==> src/rtl/pixels_load.sv <==
// -----------------------------------------------------------------------------
// pixels_load
//   Four-entry pixel block buffer. A producer streams four pixels in (FILL),
//   then a consumer walks them out one per calc_done pulse (READY). The block
//   alternates strictly between filling and draining; there is no overlap.
//
//   Handshake: a pixel transfers on a rising clk edge where
//   pixel_valid && pixel_ready are both high. calc_done is a single-cycle
//   pulse per consumed pixel and has no ready/backpressure; a calc_done that
//   arrives while the block is not ready is dropped and flagged on calc_err
//   during the following cycle.
//
// Ports
//   clk          in   clock, rising edge
//   n_rst        in   asynchronous active-low reset
//   clear        in   synchronous abort back to FILL, empty (slots retained)
//   pixel_in     in   [DATA_WIDTH] incoming pixel
//   pixel_valid  in   pixel_in is valid
//   pixel_ready  out  block accepts a pixel this cycle (FILL)
//   calc_done    in   consumer finished the pixel at select
//   pixel_out    out  [DATA_WIDTH] slot[select], combinational from registers
//   select       out  [2] current read index
//   block_ready  out  all four pixels loaded and readable (READY)
//   count        out  [3] loaded, not yet consumed pixels, 0..4
//   calc_err     out  one-cycle flag: calc_done seen while not block_ready
//   dbg_state    out  current FSM state (0 = FILL, 1 = READY)
// -----------------------------------------------------------------------------
module pixels_load #(
    parameter int DATA_WIDTH = 8
) (
    input  logic                  clk,
    input  logic                  n_rst,
    input  logic                  clear,
    input  logic [DATA_WIDTH-1:0] pixel_in,
    input  logic                  pixel_valid,
    output logic                  pixel_ready,
    input  logic                  calc_done,
    output logic [DATA_WIDTH-1:0] pixel_out,
    output logic [1:0]            select,
    output logic                  block_ready,
    output logic [2:0]            count,
    output logic                  calc_err,
    output logic                  dbg_state
);

    typedef enum logic {
        ST_FILL  = 1'b0,
        ST_READY = 1'b1
    } state_t;

    state_t                r_state;
    logic [DATA_WIDTH-1:0] r_slot [4];
    logic [1:0]            r_wr_ptr;
    logic [1:0]            r_rd_ptr;
    logic [2:0]            r_count;
    logic                  r_calc_err;

    state_t                w_state_nxt;
    logic [1:0]            w_wr_ptr_nxt;
    logic [1:0]            w_rd_ptr_nxt;
    logic [2:0]            w_count_nxt;
    logic                  w_calc_err_nxt;
    logic                  w_wr_en;

    // -------------------------------------------------------------------------
    // Next-state / datapath control
    // -------------------------------------------------------------------------
    always_comb begin
        w_state_nxt    = r_state;
        w_wr_ptr_nxt   = r_wr_ptr;
        w_rd_ptr_nxt   = r_rd_ptr;
        w_count_nxt    = r_count;
        w_calc_err_nxt = 1'b0;
        w_wr_en        = 1'b0;

        if (clear) begin
            // Abort wins over everything; slot contents are deliberately kept.
            w_state_nxt  = ST_FILL;
            w_wr_ptr_nxt = 2'd0;
            w_rd_ptr_nxt = 2'd0;
            w_count_nxt  = 3'd0;
        end else begin
            case (r_state)
                ST_FILL: begin
                    if (pixel_valid) begin
                        w_wr_en      = 1'b1;
                        w_wr_ptr_nxt = r_wr_ptr + 2'd1;
                        w_count_nxt  = r_count + 3'd1;
                        if (r_wr_ptr == 2'd3) begin
                            w_state_nxt = ST_READY;
                        end
                    end
                    // Nothing to consume yet: drop the pulse and flag it.
                    if (calc_done) begin
                        w_calc_err_nxt = 1'b1;
                    end
                end
                ST_READY: begin
                    // pixel_valid is ignored here; pixel_ready is low.
                    if (calc_done) begin
                        w_rd_ptr_nxt = r_rd_ptr + 2'd1;
                        w_count_nxt  = r_count - 3'd1;
                        if (r_rd_ptr == 2'd3) begin
                            w_state_nxt = ST_FILL;
                        end
                    end
                end
                default: begin
                    w_state_nxt = ST_FILL;
                end
            endcase
        end
    end

    // -------------------------------------------------------------------------
    // State and pointer registers
    // -------------------------------------------------------------------------
    always_ff @(posedge clk or negedge n_rst) begin
        if (!n_rst) begin
            r_state    <= ST_FILL;
            r_wr_ptr   <= 2'd0;
            r_rd_ptr   <= 2'd0;
            r_count    <= 3'd0;
            r_calc_err <= 1'b0;
        end else begin
            r_state    <= w_state_nxt;
            r_wr_ptr   <= w_wr_ptr_nxt;
            r_rd_ptr   <= w_rd_ptr_nxt;
            r_count    <= w_count_nxt;
            r_calc_err <= w_calc_err_nxt;
        end
    end

    // -------------------------------------------------------------------------
    // Pixel storage
    // -------------------------------------------------------------------------
    always_ff @(posedge clk or negedge n_rst) begin
        if (!n_rst) begin
            for (int i = 0; i < 4; i++) begin
                r_slot[i] <= '0;
            end
        end else if (w_wr_en) begin
            r_slot[r_wr_ptr] <= pixel_in;
        end
    end

    // -------------------------------------------------------------------------
    // Outputs
    // -------------------------------------------------------------------------
    assign pixel_ready = (r_state == ST_FILL);
    assign block_ready = (r_state == ST_READY);
    assign select      = r_rd_ptr;
    assign pixel_out   = r_slot[r_rd_ptr];
    assign count       = r_count;
    assign calc_err    = r_calc_err;
    assign dbg_state   = r_state;

endmodule

==> config.mk <==
export PLATFORM = asap7
export DESIGN_NAME = pixels_load
export DESIGN_NICKNAME = d
export VERILOG_FILES = /design/src/rtl/pixels_load.sv
export SDC_FILE = /design/constraint.sdc
export NUM_CORES = 1
export LEC_CHECK = 0
export BUFFER_PORTS_ARGS = -buffer_cell BUFx2_ASAP7_75t_R
export CORE_MARGIN = 0.5
export CORE_UTILIZATION = 45
export CORNER = BC
export CTS_CLUSTER_SIZE = 30
export DETAILED_ROUTE_END_ITERATION = 8
export PLACE_DENSITY_LB_ADDON = 0.3
export SYNTH_ARGS = -nofsm -noshare
export SYNTH_HDL_FRONTEND = slang
export SYNTH_SLANG_ARGS = --single-unit
==> constraint.sdc <==
# times in ps, capacitances in fF
create_clock -name clk -period 190 [get_ports clk]
set_input_delay 38 -clock clk [delete_from_list [all_inputs] [get_ports clk]]
set_output_delay 38 -clock clk [all_outputs]
set_load 10 [all_outputs]
==> metrics.txt, run 1 <==
Worst path max stage delay=56 ps; Die Y-Extent=9.43 microns; endpoints failing hold=0; fraction of synthesized cell area taken by the top area cell type=0.486; PnR worst setup slack=-35.0 ps; clock buffer count from CTS=5; Detail Route M3 WL=257 microns; Cell Rows=31; CTS Root Buffer Type=BUFx2_ASAP7_75t_R; clock tree from TritonCTS=done; synthesis-stage register bit count=41; ordered cell list for the critical path=BUFx3 -> NAND2x1 -> OA211x2 -> AO21x2 -> BUFx6f; final layout net count=between 200 and 300; setup violation total in the final timing report=9; unrepaired setup endpoints after global routing=true; Top-Level Pins=30; CP max-delay cell=DFFASRHQNx1_ASAP7_75t_R; part of the power in registers=0.464; critical path class=flop to output port; maximum level of the CTS H-tree=2; Netlist Area Pre-Place=32.0 sq um; Avg WL per Cell=1.49 microns; power dissipated by switching net loads=0.000338 W; Max Clk Rate=4440 MHz; top fanout value on the critical path=6; maximum number of buffers from clock root to sink=2; Skew-Pair Late Insertion Delay=39 ps; weighted congestion at the end of routability-driven global placement=0.521; max_slew headroom=0.566; antenna fix cells=0; yosys warns=1; post-synth top area cell=DFFASRHQNx1_ASAP7_75t_R; die extent in x=between 9 and 10 microns; via count normalized by instance count=5.90; number of I/O port buffers=29; Global Route Usage Sum=0.0780; dominant cells by area after synthesis=DFFASRHQNx1_ASAP7_75t_R, NAND2x1_ASAP7_75t_R, OA21x2_ASAP7_75t_R; violations in the final reports=setup timing; maximum ir drop on the vdd rail=5.59 mV; largest net degree at the start of global routing=42; cts-stage hold buffer count=0; share of total power in the clock network=0.175; number of max-capacitance violations reported=0; final core utilization=0.551; Seq/Total Area, Yosys=0.486; Setup TNS=-276 ps; iteration count of the initial detailed-routing pass=4; core region area=70.1 sq um; startpoint class of the critical path=flop; remaining global-route overflow=0; final count of pins violating max slew=0; aggregate routed wire length=518 microns; detailed-routing wirelength on M2=208 microns; Routed M4 length=37 microns; LEAKAGE=22.0 nW; library cells used by synthesis=23; clock edge transition at the registers on the reported setup and hold paths=~28 ps; combinational cell fraction of total power=0.361; PD cells=25800 nW/um^2; count of vias placed by the detailed router=2046; Critical Path End Type=output port; remaining number of nets flagged by the antenna check after routing=0; total clock sinks=just over 40; number of global-route vias before repair=a little under 2000; crit path DAT=187 ps; share of cells above drive strength 1=0.425; transition time of the tightest slew-check pin=around 140 ps; Cell Int Power=0.000657 W; final worst-path cycle share=1.18; required time worst endpoint=about 150 ps; die footprint=89.0 sq um; post-route clock skew=roughly 3.5 ps; setup slack on the worst flop-to-flop path=16 ps; gate count after technology mapping=210; Min Clock Period, post-route=225 ps; average footprint of a synthesized cell=0.152 sq um; Hold Path Class=input pin to flop; result of the run=complete, but fails checks; switching share of total power=0.340; global-route wire length before repair=882 microns; half-perimeter wire length after detailed placement=348 microns; effective utilization at floorplan=0.457; drc violations=0; DR iter-0 viols=33; growth of design area from synthesis to finish=20.7%
[synth_stat cells]
master / count
AND3x1_ASAP7_75t_R: 4
BUFx6f_ASAP7_75t_R: 6
INVx8_ASAP7_75t_R: 1
OA21x2_ASAP7_75t_R: 32
OA22x2_ASAP7_75t_R: 1
BUFx2_ASAP7_75t_R: 6
OR3x1_ASAP7_75t_R: 2
NAND2x2_ASAP7_75t_R: 2
BUFx12f_ASAP7_75t_R: 3
AND2x2_ASAP7_75t_R: 3
AO21x1_ASAP7_75t_R: 9
FAx1_ASAP7_75t_R: 1
OA211x2_ASAP7_75t_R: 9
TIEHIx1_ASAP7_75t_R: 1
OR5x1_ASAP7_75t_R: 2
OAI21x1_ASAP7_75t_R: 9
OR2x2_ASAP7_75t_R: 9
XNOR2x2_ASAP7_75t_R: 4
NOR2x1_ASAP7_75t_R: 1
INVx1_ASAP7_75t_R: 18
OR4x1_ASAP7_75t_R: 2
DFFASRHQNx1_ASAP7_75t_R: 41
NAND2x1_ASAP7_75t_R: 44
[state kept, by name, summed over array words and instances, names as in the netlist]
signal	flops
count	3
block_ready	1
calc_err	1
r_slot	32
r_wr_ptr	2
select	2
[timing repair]
item / in CTS / in global routing
setup buffers: 0 / 1
setup endpoints to repair: 9 / 9
hold endpoints to repair: 0 / 0
pin swaps: 0 / 0
resized for setup: 28 / 5
[through the flow]
stage / worst slack, ps / instance area (sq um) / hold WS [ps] / power (W) / cells
floorplan: -21.9 / 33.9 / 21.1 / 0.000754 / 250
global placement: 5.43 / 37.0 / 47.7 / 0.000800 / 338
detailed placement: 3.95 / 37.0 / 47.4 / 0.000802 / 338
CTS: -34.0 / 38.3 / 8.61 / 0.000998 / 346
global route: -40.0 / 38.6 / 7.32 / 0.00103 / 347
finish: -35.0 / 38.6 / 9.30 / 0.000995 / 347
[logic make-up (layout without fill, tap and decap cells)]
logic type	count (synthesis)	after routing	synth area share
XOR/XNOR	4	4	0.0200
buffers and inverters	34	69	0.0948
AO/OA/AOI/OAI	60	60	0.197
adder cells (fa/ha/maj)	1	1	0.00638
flip-flops	41	41	0.486
other	1	41	0.00137
AND/OR/NAND/NOR	69	69	0.195
[layout by cell type (no fill, tap or decap), types with 3 or more instances in the layout]
cell and count:
NAND2x1_ASAP7_75t_R 44, DFFASRHQNx1_ASAP7_75t_R 41, TIEHIx1_ASAP7_75t_R 41, OA21x2_ASAP7_75t_R 32, BUFx2_ASAP7_75t_R 26, INVx1_ASAP7_75t_R 16, BUFx6f_ASAP7_75t_R 13, OR2x2_ASAP7_75t_R 9
OAI21x1_ASAP7_75t_R 9, OA211x2_ASAP7_75t_R 9, AO21x2_ASAP7_75t_R 8, BUFx3_ASAP7_75t_R 8, AND3x1_ASAP7_75t_R 4, XNOR2x2_ASAP7_75t_R 4, AND2x2_ASAP7_75t_R 3
[path summary, 6_finish.rpt]
check,start,end,cells past startpoint
min reg2reg,r_slot[14],r_slot[14],2
min in group asynchronous,n_rst,r_slot[4],1
max in group asynchronous,n_rst,r_slot[14],1
min,clear,r_wr_ptr[1],2
max,select[1],pixel_out[7],5
max reg2reg,block_ready,r_slot[24],6
[per-layer routing]
metal	vias to the layer above	GRT usage	share of wire
M1	785	-	-
M2	1139	0.185	0.40
M3	94	0.154	0.50
M4	28	0.0204	0.071
M5	0	0.0232	0.029
M6	0	0	0
M7	-	0	0
[cell type report]
| type | instances | area [sq um] |
|---|---|---|
| fill | 400 | 31.4 |
| multi-input combinational | 134 | 13.5 |
| clock buffer | 7 | 0.612 |
| tap | 62 | 1.81 |
| sequential | 41 | 15.5 |
| inverter | 19 | 0.977 |
| timing repair buffer | 42 | 4.32 |
| tie | 41 | 1.79 |
| clock inverter | 1 | 0.0729 |
[power groups by stage]
stage	Clock (W)	Combinational, W	Sequential [W]
CTS	0.000177	0.000359	0.000462
global placement	0	0.000329	0.000471
global route	0.000187	0.000372	0.000467
floorplan	0	0.000289	0.000465
detailed placement	0	0.000331	0.000471
finish	0.000174	0.000359	0.000462
[critical path: cells and delay by family, from the launching register on]
| kind | cells | cell delay [ps] |
|---|---|---|
| AOI/OAI and AO/OA | 2 | 44 |
| buffers and inverters | 2 | 38 |
| DFF | 1 | 56 |
| and+or+nand+nor | 1 | 6 |
(Power assumes the default switching activity.)
==> run 2, diff against run 1 <==
--- a/config.mk
+++ b/config.mk
@@ -5,12 +5,13 @@
 export SDC_FILE = /design/constraint.sdc
 export NUM_CORES = 1
 export LEC_CHECK = 0
-export BUFFER_PORTS_ARGS = -buffer_cell BUFx2_ASAP7_75t_R
+export ABC_AREA = 1
 export CORE_MARGIN = 0.5
 export CORE_UTILIZATION = 45
 export CORNER = BC
 export CTS_CLUSTER_SIZE = 30
 export DETAILED_ROUTE_END_ITERATION = 8
+export DONT_BUFFER_PORTS = 1
 export PLACE_DENSITY_LB_ADDON = 0.3
 export SYNTH_ARGS = -nofsm -noshare
 export SYNTH_HDL_FRONTEND = slang
==> run 2 against run 1 <==
Net effect:
- the run still ends with setup timing unresolved
- hold slack got worse by 7.4 ps
- sequential share of layout area decreased by 6.6 points
- register-to-register slack better by 9 ps
- critical endpoint is now pixel_out[5]
- largest power group is now combinational logic
==> metrics.txt, run 2 <==
Die Y-Extent=10.5 microns (+11%); largest net degree at the start of global routing=42 (unchanged); Post-Place Setup Slack=4.73 ps (+0.781 ps); remaining global-route overflow=0 (unchanged); FF-to-FF End=r_slot[2]; Hold Path Cell Cnt=2 (unchanged); maximum number of buffers from clock root to sink=2 (unchanged); LEAKAGE=25.1 nW (+14%); Top FF cell, synth=DFFASRHQNx1_ASAP7_75t_R; antenna fix cells=0 (unchanged); overall power of the completed layout=0.00106 W (+6.2%); PD cells=22800 nW/um^2 (-11%); remaining number of nets flagged by the antenna check after routing=0 (unchanged); share of cells above drive strength 1=0.396 (-0.0283); Min Clock Period, post-route=219 ps (-6.18 ps); max reg flops=32 (unchanged); via count normalized by instance count=6.27 (+6.3%); gate count after technology mapping=257 (+22%); DR iter-0 viols=63 (+91%); M4 track demand over resource in global routing=0.0302 (+0.00977); Max Clk Rate=4570 MHz (+2.8%); GRT M2 Usage=0.189 (+0.00396); non-filler instance count after layout=391 (+13%); half-perimeter wire length after detailed placement=456 microns (+31%); complex-gate fraction of the synthesized area=0.180 (-0.0171); weighted congestion at the end of routability-driven global placement=0.509 (-2.4%); Hold Path Class=input pin to flop; clock tree from TritonCTS=done; result of the run=complete, but fails checks; Netlist Area Pre-Place=40.3 sq um (+26%); most frequent cell after synthesis=DFFASRHQNx1_ASAP7_75t_R; M3 track demand over resource in global routing=0.165 (+0.0112); largest family of logic cells by synthesized area=simple AND/OR/NAND/NOR gates; PnR worst setup slack=-28.8 ps (+6.18 ps); final layout net count=337 (+13%); Critical Path End Type=output port; global-route wire length before repair=1.15 mm (+30%); Seq/Total Area, Yosys=0.386 (-0.100); Simple-Gate Fraction of Synth Area=0.310 (+0.115); number of global-route vias before repair=2288 (+17%); CTS Root Buffer Type=BUFx2_ASAP7_75t_R; unrepaired setup endpoints after global routing=true; die footprint=109 sq um (+23%); hold-critical path endpoint=block_ready; post-synthesis xor/xnor area fraction=0.0119 (-0.00811); most frequent cells in the layout=DFFASRHQNx1_ASAP7_75t_R, TIEHIx1_ASAP7_75t_R, OA21x2_ASAP7_75t_R, NOR2x2_ASAP7_75t_R, NOR3x1_ASAP7_75t_R; Worst path max stage delay=55 ps (about the same); library cells used by synthesis=29 (+26%); setup slack on the worst flop-to-flop path=25 ps (+9 ps); clock buffer count from CTS=5 (unchanged); post-route clock skew=3.70 ps (+0.184 ps); required time worst endpoint=152 ps (about the same); Skew-Pair Late Insertion Delay=40 ps (about the same); number of cells in the design after placement=367 (+8.6%); Global Route Usage Sum=0.0818 (+0.00383); crit path DAT=181 ps (-6 ps); max_slew headroom=0.557 (-0.00949); startpoint class of the critical path=flop; ordered cell list for the critical path=BUFx3 -> NOR2x2 -> AOI22x1 -> NAND2x1 -> BUFx6f; die extent in x=10.5 microns (+11%); fraction of registers with async set/reset=1.00 (unchanged); core region area=86.3 sq um (+23%); register area=15.5 sq um (unchanged); total clock sinks=41 (unchanged); average footprint of a synthesized cell=0.157 sq um (+2.9%); dominant cells by area after synthesis=DFFASRHQNx1_ASAP7_75t_R, NOR3x1_ASAP7_75t_R, NOR2x2_ASAP7_75t_R; setup violation total in the final timing report=8 (-1); fraction of synthesized cell area taken by the top area cell type=0.386 (-0.100); iteration count of the initial detailed-routing pass=2 (-2); top fanout value on the critical path=5 (-1); Multi-input gate area=20.6 sq um (+52%); transition time of the tightest slew-check pin=142 ps (+3.04 ps); critical path class=flop to output port; Cell Rows=34 (+9.7%); register bank with the most flops=r_slot; count of vias placed by the detailed router=2451 (+20%); fraction of the mapped netlist area in adder cells=0.00506 (-0.00131); number of I/O port buffers=0 (-100%); CP max-delay cell=DFFASRHQNx1_ASAP7_75t_R; clock edge transition at the registers on the reported setup and hold paths=30 ps (+2 ps); Avg WL per Cell=1.76 microns (+18%); endpoints failing hold=0 (unchanged); Setup TNS=-225 ps (+51.6 ps); Worst Hold Launch=calc_done; number of max-capacitance violations reported=0 (unchanged); final count of pins violating max slew=0 (unchanged); final worst-path cycle share=1.15 (-0.0325); final core utilization=0.536 (-0.0150); effective utilization at floorplan=0.467 (+0.0106); post-synth top area cell=DFFASRHQNx1_ASAP7_75t_R; maximum ir drop on the vdd rail=5.80 mV (+3.6%); Top-Level Pins=30 (unchanged); yosys warns=1 (unchanged); global route hottest layer=M2; growth of design area from synthesis to finish=14.8%; cell depth of the worst flop-to-flop path=4 (-2); list of most frequent post-synthesis cells=DFFASRHQNx1_ASAP7_75t_R, OA21x2_ASAP7_75t_R, NOR3x1_ASAP7_75t_R; synthesis-stage register bit count=41 (unchanged); count of filler cells inserted in the layout=449 (+12%); Crit Reg-Reg Startpoint=r_wr_ptr[0]; maximum level of the CTS H-tree=2 (unchanged); aggregate routed wire length=688 microns (+33%); violations in the final reports=setup timing; drc violations=0 (unchanged)
==> run 2: cell types whose count changed after synthesis, moves of 6 or more <==
cell / before / now
AO21x1_ASAP7_75t_R: 9 / 20
AOI22x1_ASAP7_75t_R: 0 / 8
BUFx2_ASAP7_75t_R: 6 / 12
NAND2x1_ASAP7_75t_R: 44 / 13
NOR2x2_ASAP7_75t_R: 0 / 31
NOR3x1_ASAP7_75t_R: 0 / 32
OA211x2_ASAP7_75t_R: 9 / 0
OR2x2_ASAP7_75t_R: 9 / 0
==> run 2: how the worst max path moves through the flow <==
stage                           start  slack [ps]  cells after the start      endpoint
after floorplan           block_ready         -10                      6      count[2]
after detailed placement    select[1]           5                      5  pixel_out[5]
final                       select[1]         -29                      5  pixel_out[5]
after global routing        select[1]         -37                      5  pixel_out[0]
after global placement      select[1]           8                      5  pixel_out[5]
after CTS                   select[1]         -31                      5  pixel_out[4]
==> run 2: kinds of logic after synthesis <==
group | count (synthesis)
simple gates | 90
compound gates | 69
buf+inv | 52
flops | 41
xor+xnor | 3
fa+ha+maj | 1
other cells | 1
==> run 2: worst max-delay path, delay by kind of cell (launching register included) <==
kind | cells | cell delay [ps]
buf+inv | 2 | 41
simple gates | 2 | 30
compound gates | 1 | 12
flops | 1 | 55
==> run 2: per-layer routing <==
layer	wire length (microns)	up-vias
M4	53	18
M5	13	0
M6	0	0
M2	273	1416
M7	0	-
M3	348	96
M1	-	921
==> run 2: metrics by stage <==
step,area [sq um],hold WS [ps]
floorplan,42.2,21.1
global placement,44.0,21.8
detailed placement,44.0,21.8
CTS,45.8,0.0981
global route,46.3,0.110
finish,46.3,1.85
==> run 2: where the power goes <==
| group | internal [W] | switching, W | leakage (nW) |
|---|---|---|---|
| combinational | 0.000191 | 0.000261 | 19.6 |
| sequential | 0.000381 | 0.0000404 | 4.96 |
| clock | 0.0000744 | 0.000110 | 0.495 |
==> run 2: timing repair <==
action / 4_1_cts / 5_1_grt
gates cloned: 1 / 0
setup buffers: 4 / 0
hold buffers: 6 / 6
pin swaps: 10 / 2
gates resized for setup: 4 / 2
endpoints found under the hold margin: 45 / 18
endpoints found under the setup margin: 10 / 11
==> run 2: area by class of cell <==
type                            instances  area share
Multi-Input combinational cell        164       0.445
Sequential cell                        41       0.336
Timing Repair Buffer                   42      0.0920
Tap cell                               68      0.0429
Tie cell                               41      0.0388
Inverter                               28      0.0312
Clock buffer                            6      0.0129
Clock inverter                          1     0.00158
==> run 3, diff against run 2 <==
--- a/config.mk
+++ b/config.mk
@@ -5,7 +5,8 @@
 export SDC_FILE = /design/constraint.sdc
 export NUM_CORES = 1
 export LEC_CHECK = 0
-export ABC_AREA = 1
+export CELL_PAD_IN_SITES_DETAIL_PLACEMENT = 0
+export CELL_PAD_IN_SITES_GLOBAL_PLACEMENT = 1
 export CORE_MARGIN = 0.5
 export CORE_UTILIZATION = 45
 export CORNER = BC
@@ -13,6 +14,7 @@
 export DETAILED_ROUTE_END_ITERATION = 8
 export DONT_BUFFER_PORTS = 1
 export PLACE_DENSITY_LB_ADDON = 0.3
+export RECOVER_POWER = 50
 export SYNTH_ARGS = -nofsm -noshare
 export SYNTH_HDL_FRONTEND = slang
 export SYNTH_SLANG_ARGS = --single-unit
==> run 3 against run 2 <==
Net effect:
- the flow still finishes with violations (setup timing)
- total power shrank 11%
- register-to-register slack lost 12 ps
- sequential power grew 9.5%
- critical path depth shrank 1
- hold slack gained 2.8 ps
- clock-buffer cell count shrank 1
- clock power shrank 10%
- flip-flop and latch count is the same
- utilization shrank 0.92 points
- largest power group is now registers
- critical path type unchanged
==> metrics.txt, run 3 (synthesis results as in run 1) <==
result of the run=complete, but fails checks; violations in the final reports=setup timing; post-route clock skew=3.98 ps (+0.276 ps); PnR worst setup slack=-30.4 ps (-1.58 ps); max reg flops=32 (unchanged); M3 track demand over resource in global routing=0.147 (-0.0179); final count of pins violating max slew=0 (unchanged); endpoints failing hold=0 (unchanged); LEAKAGE=20.1 nW (-20%); Cell Rows=31 (-8.8%); half-perimeter wire length after detailed placement=356 microns (-22%); DR iter-0 viols=33 (-48%); clock edge transition at the registers on the reported setup and hold paths=30 ps (about the same); clock tree from TritonCTS=done; Max Clk Rate=4540 MHz (-0.72%); effective utilization at floorplan=0.457 (-0.0106); clock buffer count from CTS=5 (unchanged); critical path class=flop to output port; required time worst endpoint=152 ps (about the same); via count normalized by instance count=6.06 (-3.4%); Setup TNS=-236 ps (-10.7 ps); Hold Path Class=input pin to flop; startpoint class of the critical path=flop; Global Route Usage Sum=0.0797 (-0.00215); number of global-route vias before repair=1767 (-23%); Worst path max stage delay=53 ps (-2 ps); remaining number of nets flagged by the antenna check after routing=0 (unchanged); Avg WL per Cell=1.59 microns (-9.6%); die extent in x=9.43 microns (-9.9%); number of I/O port buffers=0 (unchanged); Detail Route M3 WL=252 microns (-28%); GRT M2 Usage=0.194 (+0.00508); maximum level of the CTS H-tree=2 (unchanged); growth of design area from synthesis to finish=15.4%; remaining global-route overflow=0 (unchanged); most frequent cells in the layout=NAND2x1_ASAP7_75t_R, DFFASRHQNx1_ASAP7_75t_R, TIEHIx1_ASAP7_75t_R, OA21x2_ASAP7_75t_R; non-filler instance count after layout=334 (-15%); count of vias placed by the detailed router=2023 (-17%); ordered cell list for the critical path=BUFx6f -> NAND2x1 -> OA211x2 -> AO21x2; final core utilization=0.527 (-0.00918); final worst-path cycle share=1.16 (+0.00833); Buf/Inv on CP=1 (-1); Critical Path End Type=output port; top fanout value on the critical path=15 (+10); antenna fix cells=0 (unchanged); transition time of the tightest slew-check pin=144 ps (+2.43 ps); Top-Level Pins=30 (unchanged); register bank with the most flops=r_slot; maximum ir drop on the vdd rail=4.72 mV (-19%); core region area=70.1 sq um (-19%); largest net degree at the start of global routing=42 (unchanged); most common cell after layout, fill and taps aside=NAND2x1_ASAP7_75t_R; unrepaired setup endpoints after global routing=true; global-route wire length before repair=857 microns (-25%); setup violation total in the final timing report=8 (unchanged); die footprint=89.0 sq um (-19%); Post-Place Setup Slack=9.48 ps (+4.75 ps); drc violations=0 (unchanged); Min Clock Period, post-route=220 ps (+1.58 ps); CTS Root Buffer Type=BUFx2_ASAP7_75t_R; post-route worst hold slack=4.67 ps (+2.82 ps); max_slew headroom=0.549 (-0.00759); CP max-delay cell=DFFASRHQNx1_ASAP7_75t_R; Skew-Pair Late Insertion Delay=41 ps (about the same); M4 track demand over resource in global routing=0.0246 (-0.00560); iteration count of the initial detailed-routing pass=4 (+2); aggregate routed wire length=531 microns (-23%); detailed-routing wirelength on M2=213 microns (-22%); Die Y-Extent=9.43 microns (-9.9%); Top delay family on crit path=compound AO/OA/AOI/OAI gates; global route hottest layer=M2; share of cells above drive strength 1=0.393 (-0.00290); crit path DAT=182 ps (+2 ps); maximum number of buffers from clock root to sink=2 (unchanged); number of cells in the design after placement=314 (-14%); Routed M4 length=45 microns (-15%); number of buffers inserted by post-CTS setup repair=0 (-4); PD cells=25500 nW/um^2 (+12%); final layout net count=285 (-15%); total clock sinks=41 (unchanged); weighted congestion at the end of routability-driven global placement=0.500 (-1.8%); number of max-capacitance violations reported=0 (unchanged)
-- run 3: worst paths after layout --
| check | start | end | slack [ps] | cells past startpoint |
|---|---|---|---|---|
| setup / recovery | select[1] | pixel_out[7] | -30 | 4 |
| hold / removal | calc_done | calc_err | 5 | 2 |
| setup reg to reg | block_ready | r_slot[10] | 13 | 6 |
| hold reg to reg | r_slot[14] | r_slot[14] | 49 | 2 |
| max in group asynchronous | n_rst | r_slot[11] | 139 | 1 |
| min in group asynchronous | n_rst | r_slot[0] | 12 | 1 |
-- run 3: layer usage --
metal	vias to the layer above	part of all wire
M2	1144	0.40
M3	97	0.47
M1	759	-
M5	0	0.036
M4	23	0.085
M7	-	0
M6	0	0
-- run 3: area by class of cell --
cell class              count  area (sq um)
fillers                   392          33.1
flip-flops and latches     41          15.5
multi-input cells         134          13.5
repair buffers             29          2.71
well taps                  62          1.81
tie cells                  41          1.79
inverters                  19         0.948
clock buffers               5         0.365
clock inverters             3         0.262
-- run 3: report_power, final --
group | switching [W] | internal, W | total, W
clock network | 0.000118 | 0.0000473 | 0.000165
registers | 0.0000636 | 0.000398 | 0.000462
logic | 0.000160 | 0.000155 | 0.000315
-- run 3: timing repair --
action,4_1_cts,5_1_grt
hold buffers,11,1
resized for setup,2,3
hold endpoints to repair,76,1
setup endpoints to repair,11,11
-- run 3: stage by stage --
step | cell area (sq um) | power (W)
final | 36.9 | 0.000942
after global routing | 36.9 | 0.000973
after CTS | 36.8 | 0.000948
after floorplan | 33.9 | 0.000754
after global placement | 35.3 | 0.000769
after detailed placement | 35.3 | 0.000771
